[config.mk]
export PLATFORM = asap7
export DESIGN_NAME = blake2_block_feeder
export DESIGN_NICKNAME = d
export VERILOG_FILES = /design/src/rtl/blake2_block_feeder.sv
export SDC_FILE = /design/constraint.sdc
export NUM_CORES = 1
export LEC_CHECK = 0
export BUFFER_PORTS_ARGS = -buffer_cell BUFx2_ASAP7_75t_R
export CAP_MARGIN = 20
export CORE_AREA = 0.5 0.5 39.8 40
export CORNER = BC
export CTS_BUF_LIST = BUFx4_ASAP7_75t_R
export DETAILED_ROUTE_END_ITERATION = 7
export DIE_AREA = 0 0 40.3 40.5
export HOLD_SLACK_MARGIN = 12.0
export PLACE_DENSITY = 0.73
export REMOVE_ABC_BUFFERS = 1
export SYNTH_ARGS = -nofsm -noshare
export SYNTH_HDL_FRONTEND = slang
export SYNTH_SLANG_ARGS = --single-unit
[constraint.sdc]
# times in ps, capacitances in fF
create_clock -name clk -period 250 [get_ports clk]
set_input_delay 12.5 -clock clk [delete_from_list [all_inputs] [get_ports clk]]
set_output_delay 12.5 -clock clk [all_outputs]
set_load 2 [all_outputs]
[src/rtl/blake2_block_feeder.sv]
// Packs a little-endian word stream into zero-padded Blake2 blocks with byte counter t and final flag.
// Optional input-qualifier checking (sticky err_o) is enabled by defining BLAKE2_FEEDER_ERR_EN.
module blake2_block_feeder #(
    parameter int W     = 64,
    parameter int BB    = 128,
    parameter int CNT_W = 64
) (
    input  logic                    clk,
    input  logic                    nreset,
    input  logic                    s_valid_i,
    output logic                    s_ready_o,
    input  logic [W-1:0]            s_data_i,
    input  logic                    s_last_i,
    input  logic [$clog2(W/8):0]    s_bytes_i,
    output logic                    block_v_o,
    input  logic                    block_ready_i,
    output logic [BB*8-1:0]         block_o,
    output logic                    block_last_o,
`ifdef BLAKE2_FEEDER_ERR_EN
    output logic                    err_o,
`endif
    output logic [CNT_W-1:0]        block_cnt_o
);

    localparam int NB    = W / 8;
    localparam int NW    = BB * 8 / W;
    localparam int IDX_W = $clog2(NW);
    localparam int BW    = $clog2(NB) + 1;

    typedef enum logic [0:0] {FILL = 1'b0, EMIT = 1'b1} state_t;

    state_t             state_q;
    logic [IDX_W-1:0]   idx_q;
    logic [BB*8-1:0]    block_q;
    logic [CNT_W-1:0]   cnt_q;
    logic               last_q;
    logic               s_ready_q;
    logic               block_v_q;
    logic [W-1:0]       word_d;
    logic [CNT_W-1:0]   cnt_d;
    logic               accept_s;

    // Padding bytes of the final word are forced to zero whatever the source drives.
    function automatic logic [W-1:0] mask_word(input logic [W-1:0] d,
                                               input logic         last,
                                               input logic [BW-1:0] n);
        logic [W-1:0] m;
        m = d;
        for (int b = 0; b < NB; b++) begin
            if (last && (b >= int'(n))) begin
                m[b*8 +: 8] = 8'h00;
            end
        end
        return m;
    endfunction

    // Next-word datapath: masked word and running byte count.
    always_comb begin
        accept_s = s_valid_i & s_ready_q & (state_q == FILL);
        word_d   = mask_word(s_data_i, s_last_i, s_bytes_i);
        cnt_d    = cnt_q + CNT_W'(s_bytes_i);
    end

    // Fill/emit state machine owning the block buffer and all registered outputs.
    always_ff @(posedge clk or negedge nreset) begin
        if (!nreset) begin
            state_q   <= FILL;
            idx_q     <= '0;
            block_q   <= '0;
            cnt_q     <= '0;
            last_q    <= 1'b0;
            s_ready_q <= 1'b1;
            block_v_q <= 1'b0;
        end else begin
            case (state_q)
                FILL: begin
                    if (accept_s) begin
                        block_q[idx_q*W +: W] <= word_d;
                        cnt_q                 <= cnt_d;
                        idx_q                 <= idx_q + IDX_W'(1);
                        if ((idx_q == IDX_W'(NW - 1)) || s_last_i) begin
                            state_q   <= EMIT;
                            s_ready_q <= 1'b0;
                            block_v_q <= 1'b1;
                            last_q    <= s_last_i;
                        end
                    end
                end
                EMIT: begin
                    if (block_ready_i) begin
                        state_q   <= FILL;
                        block_q   <= '0;
                        idx_q     <= '0;
                        s_ready_q <= 1'b1;
                        block_v_q <= 1'b0;
                        // Counter survives across blocks of one message, restarts after the last.
                        if (last_q) begin
                            cnt_q  <= '0;
                            last_q <= 1'b0;
                        end
                    end
                end
                default: begin
                    state_q   <= FILL;
                    idx_q     <= '0;
                    block_q   <= '0;
                    s_ready_q <= 1'b1;
                    block_v_q <= 1'b0;
                end
            endcase
        end
    end

`ifdef BLAKE2_FEEDER_ERR_EN
    logic err_q;
    logic err_d;

    // Illegal byte-count qualifiers on an accepted word.
    always_comb begin
        err_d = 1'b0;
        if (accept_s) begin
            err_d = (s_bytes_i > BW'(NB))
                  | (!s_last_i && (s_bytes_i != BW'(NB)))
                  | (s_last_i && (s_bytes_i == BW'(0)) && (idx_q != IDX_W'(0)));
        end else begin
            err_d = 1'b0;
        end
    end

    // Sticky error flag, cleared only by reset.
    always_ff @(posedge clk or negedge nreset) begin
        if (!nreset) begin
            err_q <= 1'b0;
        end else begin
            err_q <= err_q | err_d;
        end
    end

    assign err_o = err_q;
`endif

    assign s_ready_o    = s_ready_q;
    assign block_v_o    = block_v_q;
    assign block_o      = block_q;
    assign block_last_o = last_q;
    assign block_cnt_o  = cnt_q;

endmodule

==> metrics.cfg, run 1 <==
[finish]
drive_above_1_share_pct = 36.4
finalNetCount = 7342
regArea_um2 = 415
nFillCells = 7594
final_design_area_no_fill_um2 = 935
multi_input_area_um2 = 216
fin_util_pct = 60.4
n_antenna_cell = 0
area_growth_pct = 31.9

[sta]
worstMarginPinSlew_ps = 215
fmaxAchievable_ghz = 3.94
period_needed_ps = 253
worst_slack_ps = -3.49
setup_tns_ps = -19.7
fin_crit_sh_pct = 101
max_slew_margin_pct = 32.7
report.final.slew_viol_count = 0
setup_viol = 11
hold_violations = 0
finalClockSkew_ps = 7.36
rsz0062_at_grt = true

[placed_design]
placed_cell_area_um2 = 864
finalWeightedCongestion = 0.621
io_buffers = 1163
post-dp-hpwl_mm = 19.1

[global_routing]
grt_pass1_wl_mm = 35.3
grt_pass1_vias = 51600
grt_usage_pct = 18.3
grt_max_degree = 81
grt_overflow_total = 0

[worst_hold_path]
holdCritStartpoint = s_data_i[7]
hold_path.class = in -> reg

[detailed_routing]
wl_per_cell_um = 3.30
routed_via_density = 7.69
dr_wl_m4_mm = 4.79
postRouteAntennaNets = 0
m2Wirelength_mm = 7.40
routed_wl_mm = 25.6
drc = 0
wl_m3_mm = 12.5
num_vias = 59600
detail_route.iter0.violations = 1749
first_pass_iters = 5

[clock_network]
clkLatencyLatePin_ps = 98
clk_pin_slew_worst_paths_ps = 15
htreeDepth = 4
clk_root_buffer_cell = BUFx4
cts_tree = built
cts_sinks = 1096
clk_path_buf_depth = 3
cts_buffers = 180

[pwr]
powerDensity_nw_per_um2 = 26300
p_seq_share_pct = 37.5
power_frac_comb_pct = 42.0
leakagePower_nw = 416
switching_share_pct = 42.1
p_clk_share_pct = 20.5
vdd_drop_max_mv = 6.74
p_switching_mw = 10.4
p_int_mw = 14.2

[logic_synthesis]
yosysUniqueCellTypes = 43
syn_avg_cell_area_um2 = 0.167
synth_seq_cells = 1096
syn_inst = 4246
async_flop_share_pct = 100
yosys-top-cells-area = DFFASRHQNx1 (59%), OAI22x1 (18%), INVx1 (6.8%)
synth_area_um2 = 709
ys_warn_count = 1
yosysTopAreaCellShare_pct = 58.6
yosysSeqAreaShare_pct = 58.6
synth_top_flop_cell = DFFASRHQNx1
yosysTopAreaCell = DFFASRHQNx1

[worst_setup_path]
crit_type = reg -> reg
cpPeakStageDelay_ps = 56
crit_slowest_cell = DFFASRHQNx1
crit_path_end_kind = flop
reg2reg_from = idx_q[0]
path_buf_inv = 3
cp_max_fo = 21
cp.arrival_ps = 337
startpoint_type = flop
path_delay_family = simple AND/OR/NAND/NOR gates
crit_required_ps = 333
cp_common_cell = INVx1
path_cells = INVx1 > AND2x2 > INVx1 > OR4x2 > BUFx6f > OAI22x1
startpoint = idx_q[0]

[die]
dieArea_um2 = 1630
fp.dieH_um = 40.5
die_w_um = 40.3
ios = 1164
rows = 146
core_um2 = 1550
initial_core_util_pct = 45.8

[run_status]
status = complete, but fails checks
violations = negative setup slack

[run]
drv_cap = 0

per-layer routing:
metal	part of all wire (%)	GRT usage, %	up-vias
M7	0	0	-
M6	0.047	0.0348	0
M5	3.6	4.23	12
M4	19	7.93	1070
M3	49	36.9	7067
M2	29	41.3	32700
M1	-	-	18800
worst min-delay path, stage by stage:
cell,delay [ps]
BUFx2,10
BUFx2,12
BUFx2,12
BUFx2,12
BUFx2,14
NAND2x2,8
BUFx2,17
OR2x2,28
OAI22x1,9
flip-flops by register name, indices dropped and copies added (netlist names):
signal        count
block_cnt_o      64
block_o        1024
block_last_o      1
s_ready_o         1
idx_q             4
state_q           1
block_v_o         1
cell type report:
class	instances	share of cell area [%]
flip-flops and latches	1096	44.4
inverters	1108	5.19
repair buffers	2088	17.8
tie cells	1096	5.13
clock inverters	49	0.418
well taps	366	1.14
multi-input cells	1698	23.1
clock buffers	259	2.83
cells in the mapped netlist (2+ instances only):
master and count:
INVx1 1105, DFFASRHQNx1 1096, OAI22x1 899, BUFx2 204, OR3x1 175, OAI21x1 148
OR2x2 91, BUFx3 77, NAND2x2 60, OR4x1 50, AND2x2 46, BUFx6f 45
AND3x1 43, NAND2x1 34, XNOR2x2 29, AO21x1 26, BUFx4f 16, NOR2x1 14
OA21x2 12, AOI21x1 10, NOR3x1 10, OR5x1 10, AND4x1 6, OA211x2 5
OR4x2 5, AND5x1 4, AOI22x1 4, OR3x2 3, AO22x1 2, BUFx5 2
INVx2 2, NAND3x1 2
power groups by stage:
stage               combinational, mW  sequential, mW  clock (mW)
floorplan                        5.85            9.18           0
global placement                 9.81            9.27           0
detailed placement               9.87            9.29           0
CTS                              10.2            9.18        4.99
global route                     10.6            9.29        5.22
finish                           10.3            9.23        5.04
cells by family (layout without fill, tap and decap cells):
logic type,Yosys count,in the layout,share of synthesized area (%)
compound gates,1110,1110,21.9
xor+xnor,30,30,0.681
other cells,1,1096,0.00617
flops,1096,1096,58.6
simple gates,555,556,7.68
fa+ha+maj,2,2,0.0473
buf+inv,1452,3504,11.1
what timing repair did:
action,in CTS,in global routing
endpoints found under the hold margin,2192,4
hold buffers,521,2
pin swaps,1,13
endpoints found under the setup margin,50,116
cloned,0,3
resized for setup,1,21
setup buffers,3,17
per-stage QoR:
stage / hold WS [ps] / instances / setup slack (ps) / total power, mW
2_1_floorplan: -13.3 / 4997 / -524 / 15.0
3_3_place_gp: 17.1 / 6906 / -7.46 / 19.1
3_5_place_dp: 16.4 / 6906 / -10.4 / 19.2
4_1_cts: 12.9 / 7738 / 0.242 / 24.3
5_1_grt: 12.5 / 7760 / -6.31 / 25.2
6_report: 21.7 / 7760 / -3.49 / 24.6
cells in the final DEF (no fill, tap or decap), drive strengths merged, types with 12 or more instances in the layout:
| cell type | synthesis | layout |
|---|---|---|
| OR4 | 55 | 55 |
| BUF | 344 | 2347 |
| AND2 | 47 | 48 |
| INV | 1108 | 1154 |
| OA21 | 12 | 12 |
| TIEHI | 1 | 1096 |
| OR2 | 91 | 91 |
| XNOR2 | 30 | 30 |
| OAI21 | 148 | 148 |
| OR3 | 178 | 178 |
| AND3 | 43 | 43 |
| NOR2 | 15 | 15 |
| NAND2 | 94 | 94 |
| DFFASRHQN | 1096 | 1096 |
| OAI22 | 899 | 899 |
| AO21 | 27 | 27 |
worst paths after layout:
kind	endpoint	slack, ps	cells past startpoint
max in group asynchronous	block_o[779]	90	9
setup reg to reg	block_o[879]	-3	6
min in group asynchronous	block_o[277]	36	8
setup / recovery	block_o[879]	-3	6
hold reg to reg	block_o[378]	39	1
hold / removal	block_o[327]	22	9
Note: power is estimated with default switching activity, not from simulation.
==> run 2, diff against run 1 <==
- PLACE_DENSITY: 0.73 -> 0.7
- clock period: 250 -> 275 ps (I/O delays scaled with it)
==> run 2 against run 1 <==
The flow still finishes with violations (negative setup slack). Via count is 0.66% lower. Maximum frequency is 8.9% lower. Clock skew is 0.76 ps higher. Wire length is 0.34% lower. Clock power is 10% lower. Largest cell class unchanged. Highest routed layer unchanged.
==> metrics.cfg, run 2 (synthesis gave the netlist of run 1 again) <==
[placed_design]
dpl.cell_count = 6826  ; -1.2%
finalWeightedCongestion = 0.619  ; -0.34%
post-dp-hpwl_mm = 18.8  ; -1.5%
pre_cts_ws_ps = 1.66  ; +12.0 ps
io_buffers = 1163  ; unchanged
placed_cell_area_um2 = 854  ; -1.1%

[finish]
final_design_area_no_fill_um2 = 923  ; -1.4%
multi_input_area_um2 = 216  ; -0.21%
finalNetCount = 7249  ; -1.3%
n_antenna_cell = 0  ; unchanged
finalNonFillerCells = 7658  ; -1.3%
final_cell_mix = BUFx2 (1682), INVx1 (1105), DFFASRHQNx1 (1096), TIEHIx1 (1096), OAI22x1 (899)
final_common_cell = BUFx2
nFillCells = 7841  ; +3.3%
drive_above_1_share_pct = 35.4  ; -0.99 points
regArea_um2 = 415  ; unchanged
largest_reg_flops = 1024  ; unchanged
area_growth_pct = 30.1

[global_routing]
grt_overflow_total = 0  ; unchanged
grt_max_degree = 104  ; +28%
grt_pass1_wl_mm = 35.2  ; -0.28%
grt_pass1_vias = 50900  ; -1.5%
grt_usage_pct = 18.3  ; -0.025 points

[worst_setup_path]
crit_slowest_cell = DFFASRHQNx1
path_delay_family = buffers and inverters
cpPeakStageDelay_ps = 51  ; -5 ps
cp.arrival_ps = 363  ; +26 ps
startpoint_type = flop
crit_type = reg -> reg
path_buf_inv = 5  ; +2
path_cells = BUFx3 > AND2x4 > NAND2x2 > NAND2x2 > AND3x1 > BUFx3 > NAND2x2 > BUFx6f > BUFx3 > OAI22x1 > BUFx2
crit_required_ps = 360  ; +26 ps
cp_max_fo = 8  ; -62%
crit_path_end_kind = flop

[pwr]
leakagePower_nw = 401  ; -3.6%
p_seq_share_pct = 37.9  ; +0.4 points
switching_share_pct = 42.4  ; +0.26 points
vdd_drop_max_mv = 5.86  ; -13%
p_clk_share_pct = 20.4  ; about the same
p_int_mw = 12.8  ; -10%
p_switching_mw = 9.42  ; -9.1%
power_frac_comb_pct = 41.7  ; -0.3 points
powerDensity_nw_per_um2 = 24100  ; -8.4%

[worst_hold_path]
hold_path.class = in -> reg

[sta]
worst_slack_ps = -3.18  ; +0.308 ps
rsz0062_at_grt = true
report.final.slew_viol_count = 0  ; unchanged
fin_crit_sh_pct = 101  ; -0.24 points
setup_viol = 2  ; -9
period_needed_ps = 278  ; +24.7 ps
max_slew_margin_pct = 6.50  ; -26 points
worstMarginPinSlew_ps = 299  ; +83.9 ps
fmaxAchievable_ghz = 3.59  ; -8.9%
hold_violations = 0  ; unchanged
finalClockSkew_ps = 8.12  ; +0.760 ps

[clock_network]
cts_tree = built
clk_pin_slew_worst_paths_ps = 14  ; about the same
cts_sinks = 1096  ; unchanged
htreeDepth = 4  ; unchanged
clk_root_buffer_cell = BUFx4
cts_buffers = 182  ; +1.1%
clkLatencyLatePin_ps = 100  ; about the same
clk_path_buf_depth = 3  ; unchanged

[run_status]
violations = negative setup slack
status = complete, but fails checks

[detailed_routing]
first_pass_iters = 7  ; +2
wl_per_cell_um = 3.33  ; +0.99%
detail_route.iter0.violations = 1681  ; -3.9%
routed_wl_mm = 25.5  ; -0.34%
routed_via_density = 7.74  ; +0.67%
num_vias = 59200  ; -0.66%
postRouteAntennaNets = 0  ; unchanged
drc = 0  ; unchanged

[die]
dieArea_um2 = 1630  ; unchanged
core_um2 = 1550  ; unchanged
fp.dieH_um = 40.5  ; unchanged
ios = 1164  ; unchanged
initial_core_util_pct = 45.8  ; unchanged
rows = 146  ; unchanged
die_w_um = 40.3  ; unchanged

[run]
drv_cap = 0  ; unchanged

[run 2: cell types whose count changed in the layout (fill, tap and decap cells not counted), moves of 3 or more]
cell,before,now
BUFx2,1685,1682
BUFx24,3,0
BUFx3,287,227
BUFx6f,105,82
INVx2,39,35
[run 2: worst paths after layout]
check | from | to | slack (ps) | cells past startpoint
worst max-delay path | state_q | block_o[643] | -3 | 11
min in group asynchronous | nreset | block_cnt_o[3] | 38 | 7
worst min register to register | block_v_o | block_v_o | 39 | 1
worst max register to register | state_q | block_o[643] | -3 | 11
worst min-delay path | s_data_i[18] | block_o[146] | 20 | 9
max in group asynchronous | nreset | block_o[884] | 118 | 7
[run 2: power by group through the flow]
| stage | sequential [mW] | combinational, mW | clock (mW) |
|---|---|---|---|
| after floorplan | 8.28 | 5.33 | 0 |
| after global placement | 8.47 | 8.80 | 0 |
| after detailed placement | 8.49 | 8.86 | 0 |
| after CTS | 8.39 | 9.17 | 4.49 |
| after global routing | 8.49 | 9.55 | 4.71 |
| final | 8.43 | 9.28 | 4.53 |
[run 2: cell type report]
type / count / share of cell area [%]
Clock inverter: 43 / 0.303
Tap cell: 366 / 1.16
Clock buffer: 258 / 2.85
Sequential cell: 1096 / 45.0
Tie cell: 1096 / 5.20
Multi-Input combinational cell: 1697 / 23.4
Inverter: 1108 / 5.26
Timing Repair Buffer: 1994 / 16.8
[run 2: layer usage]
layer | track usage, % | wire, um | up-vias
M3 | 36.8 | 12400 | 6798
M7 | 0 | 0 | -
M2 | 41.0 | 7420 | 32800
M6 | 0 | 6 | 0
M5 | 4.58 | 1000 | 4
M1 | - | - | 18600
M4 | 7.99 | 4650 | 1092
[run 2: tightest hold or removal path, delay by kind of cell]
family	cells	cell delay, ps
compound gates	1	10
buf+inv	7	101
simple gates	1	8
[run 2: per-stage QoR]
stage	util [%]	TNS (ps)	power, mW	hold slack (ps)
after floorplan	-	-233957	13.6	-12.0
after global placement	55.2	0	17.3	25.6
after detailed placement	55.2	0	17.3	25.7
after CTS	59.5	0	22.0	12.1
after global routing	59.6	-13.6	22.8	12.9
final	59.6	-3.56	22.2	20.1
[run 2: timing repair]
action                                 in CTS  in global routing
endpoints found under the hold margin    2192                  1
hold buffers                              519                  1
setup endpoints to repair                   0                 26
setup buffers                               0                 10
gates resized for setup                     0                  2
==> run 3, diff against run 2 <==
- BUFFER_PORTS_ARGS: -buffer_cell BUFx2_ASAP7_75t_R -> -buffer_cell BUFx3_ASAP7_75t_R
- GPL_ROUTABILITY_DRIVEN: unset -> 0
- PLACE_DENSITY: 0.7 -> 0.67
==> run 3 against run 2 <==
The run still ends with negative setup slack unresolved. Clock-buffer cell count shrank 6. Non-clock buffer count grew 5. Global-route usage is 0.39 points higher. Design area is 1.8% higher. Critical path depth is 3 lower. Critical endpoint is now block_o[50]. Largest cell class unchanged.
==> metrics.cfg, run 3 (synthesis gave the netlist of run 1 again) <==
[run_status]
status = complete, but fails checks
violations = negative setup slack

[clock_network]
htreeDepth = 4  ; unchanged
clk_pin_slew_worst_paths_ps = 14  ; about the same
clk_root_buffer_cell = BUFx4
cts_sinks = 1096  ; unchanged
clk_path_buf_depth = 3  ; unchanged
cts_buffers = 183  ; +0.55%
clkLatencyLatePin_ps = 99  ; about the same
cts_tree = built

[finish]
finalNonFillerCells = 7653  ; -0.065%
drive_above_1_share_pct = 35.4  ; about the same
area_growth_pct = 32.4
largest_reg_flops = 1024  ; unchanged
final_cell_mix = BUFx3 (1392), INVx1 (1104), DFFASRHQNx1 (1096), TIEHIx1 (1096), OAI22x1 (899)
n_antenna_cell = 0  ; unchanged
fin_util_pct = 60.7  ; +1.1 points
final_common_cell = BUFx3
finalNetCount = 7255  ; +0.083%

[worst_setup_path]
path_buf_inv = 4  ; -1
startpoint_type = flop
r2r_end = block_o[50]
path_delay_family = buffers and inverters
worstSetupPathDepth = 8  ; -3
path_cells = NAND2x1 > INVx2 > AND3x2 > BUFx6f > NAND2x2 > BUFx6f > OAI22x1 > BUFx2
r2r_slack_ps = -4  ; about the same
startpoint = idx_q[0]
cp.arrival_ps = 362  ; about the same
crit_required_ps = 358  ; -2 ps
ff2ff_path_depth = 8  ; -3
cp_common_cell = BUFx6f
cp_max_fo = 20  ; +12
crit_path_end_kind = flop
reg2reg_from = idx_q[0]
crit_slowest_cell = DFFASRHQNx1
cpPeakStageDelay_ps = 62  ; +11 ps
crit_type = reg -> reg
crit_end = block_o[50]

[pwr]
leakagePower_nw = 435  ; +8.4%
vdd_drop_max_mv = 6.09  ; +3.8%
powerDensity_nw_per_um2 = 24400  ; +1.2%

[placed_design]
dpl.cell_count = 6820  ; -0.088%
post-dp-hpwl_mm = 19.3  ; +2.8%
io_buffers = 1163  ; unchanged
pre_cts_ws_ps = 3.93  ; +2.27 ps

[die]
dieArea_um2 = 1630  ; unchanged
initial_core_util_pct = 45.8  ; unchanged
die_w_um = 40.3  ; unchanged
rows = 146  ; unchanged
core_um2 = 1550  ; unchanged
fp.dieH_um = 40.5  ; unchanged
ios = 1164  ; unchanged

[sta]
fin_crit_sh_pct = 101  ; +0.27 points
hold_violations = 0  ; unchanged
fmaxAchievable_ghz = 3.59  ; -0.26%
max_slew_margin_pct = 4.12  ; -2.4 points
finalClockSkew_ps = 6.45  ; -1.67 ps
setup_tns_ps = -3.91  ; -0.349 ps
report.final.slew_viol_count = 0  ; unchanged
worst_slack_ps = -3.91  ; -0.732 ps
worstMarginPinSlew_ps = 307  ; +7.62 ps
setup_viol = 1  ; -1
period_needed_ps = 279  ; +0.732 ps

[detailed_routing]
routed_wl_mm = 26.0  ; +2.1%
routed_via_density = 7.70  ; -0.46%
wl_per_cell_um = 3.40  ; +2.1%
drc = 0  ; unchanged
num_vias = 58900  ; -0.53%
detail_route.iter0.violations = 1510  ; -10%
first_pass_iters = 4  ; -3
postRouteAntennaNets = 0  ; unchanged

[global_routing]
grt_max_degree = 92  ; -12%
grt_overflow_total = 0  ; unchanged
grt_pass1_wl_mm = 35.8  ; +1.5%
grt_usage_pct = 18.7  ; +0.39 points
grt_pass1_vias = 50600  ; -0.54%

[run]
drv_cap = 0  ; unchanged

[worst_hold_path]
hold_path.class = in -> reg

[run 3: through the flow]
step           cell area [um^2]  total power, mW  hold slack, ps
2_1_floorplan               727             13.6           -12.0
3_3_place_gp                870             18.1            15.2
3_5_place_dp                870             18.1            14.6
4_1_cts                     937             22.7            12.0
5_1_grt                     939             23.4            12.6
6_report                    939             22.9            22.1
[run 3: routing by layer]
layer	wire length [um]	global-route usage, %	up-vias
M5	1200	5.32	4
M1	-	-	18600
M2	7640	41.2	32900
M6	4	0	0
M7	0	0	-
M4	4650	8.82	1108
M3	12500	37.1	6375
[run 3: worst min-delay path by stage]
stage | start | to | slack [ps] | depth (start not counted)
2_1_floorplan | nreset | s_ready_o | -12 | 0
3_3_place_gp | nreset | block_o[741] | 15 | 1
3_5_place_dp | nreset | block_o[741] | 15 | 1
4_1_cts | s_data_i[30] | block_o[158] | 12 | 9
5_1_grt | s_valid_i | idx_q[1] | 13 | 9
6_report | s_data_i[18] | block_o[914] | 22 | 9
[run 3: where the power goes]
| group | internal (mW) | switching (mW) | leakage (nW) |
|---|---|---|---|
| combinational | 4.28 | 5.74 | 302 |
| clock | 2.21 | 2.25 | 20.9 |
| sequential | 6.90 | 1.51 | 112 |
[run 3: layout make-up]
type	instances	area [um^2]
sequential	1096	415
tap	366	10.7
fill	8074	609
multi-input combinational	1697	216
clock inverter	39	2.87
inverter	1108	48.5
timing repair buffer	1999	172
clock buffer	252	25.7
tie	1096	47.9
[run 3: repair_timing]
item,4_1_cts,5_1_grt
setup endpoints to repair,0,82
setup buffers,0,15
resized for setup,0,3
hold endpoints to repair,2192,0
hold buffers,527,0
[run 3: worst min-delay path: cells and delay by family]
family,cells,cell delay [ps]
buffers and inverters,7,101
AO/OA/AOI/OAI,1,11
AND/OR/NAND/NOR,1,8
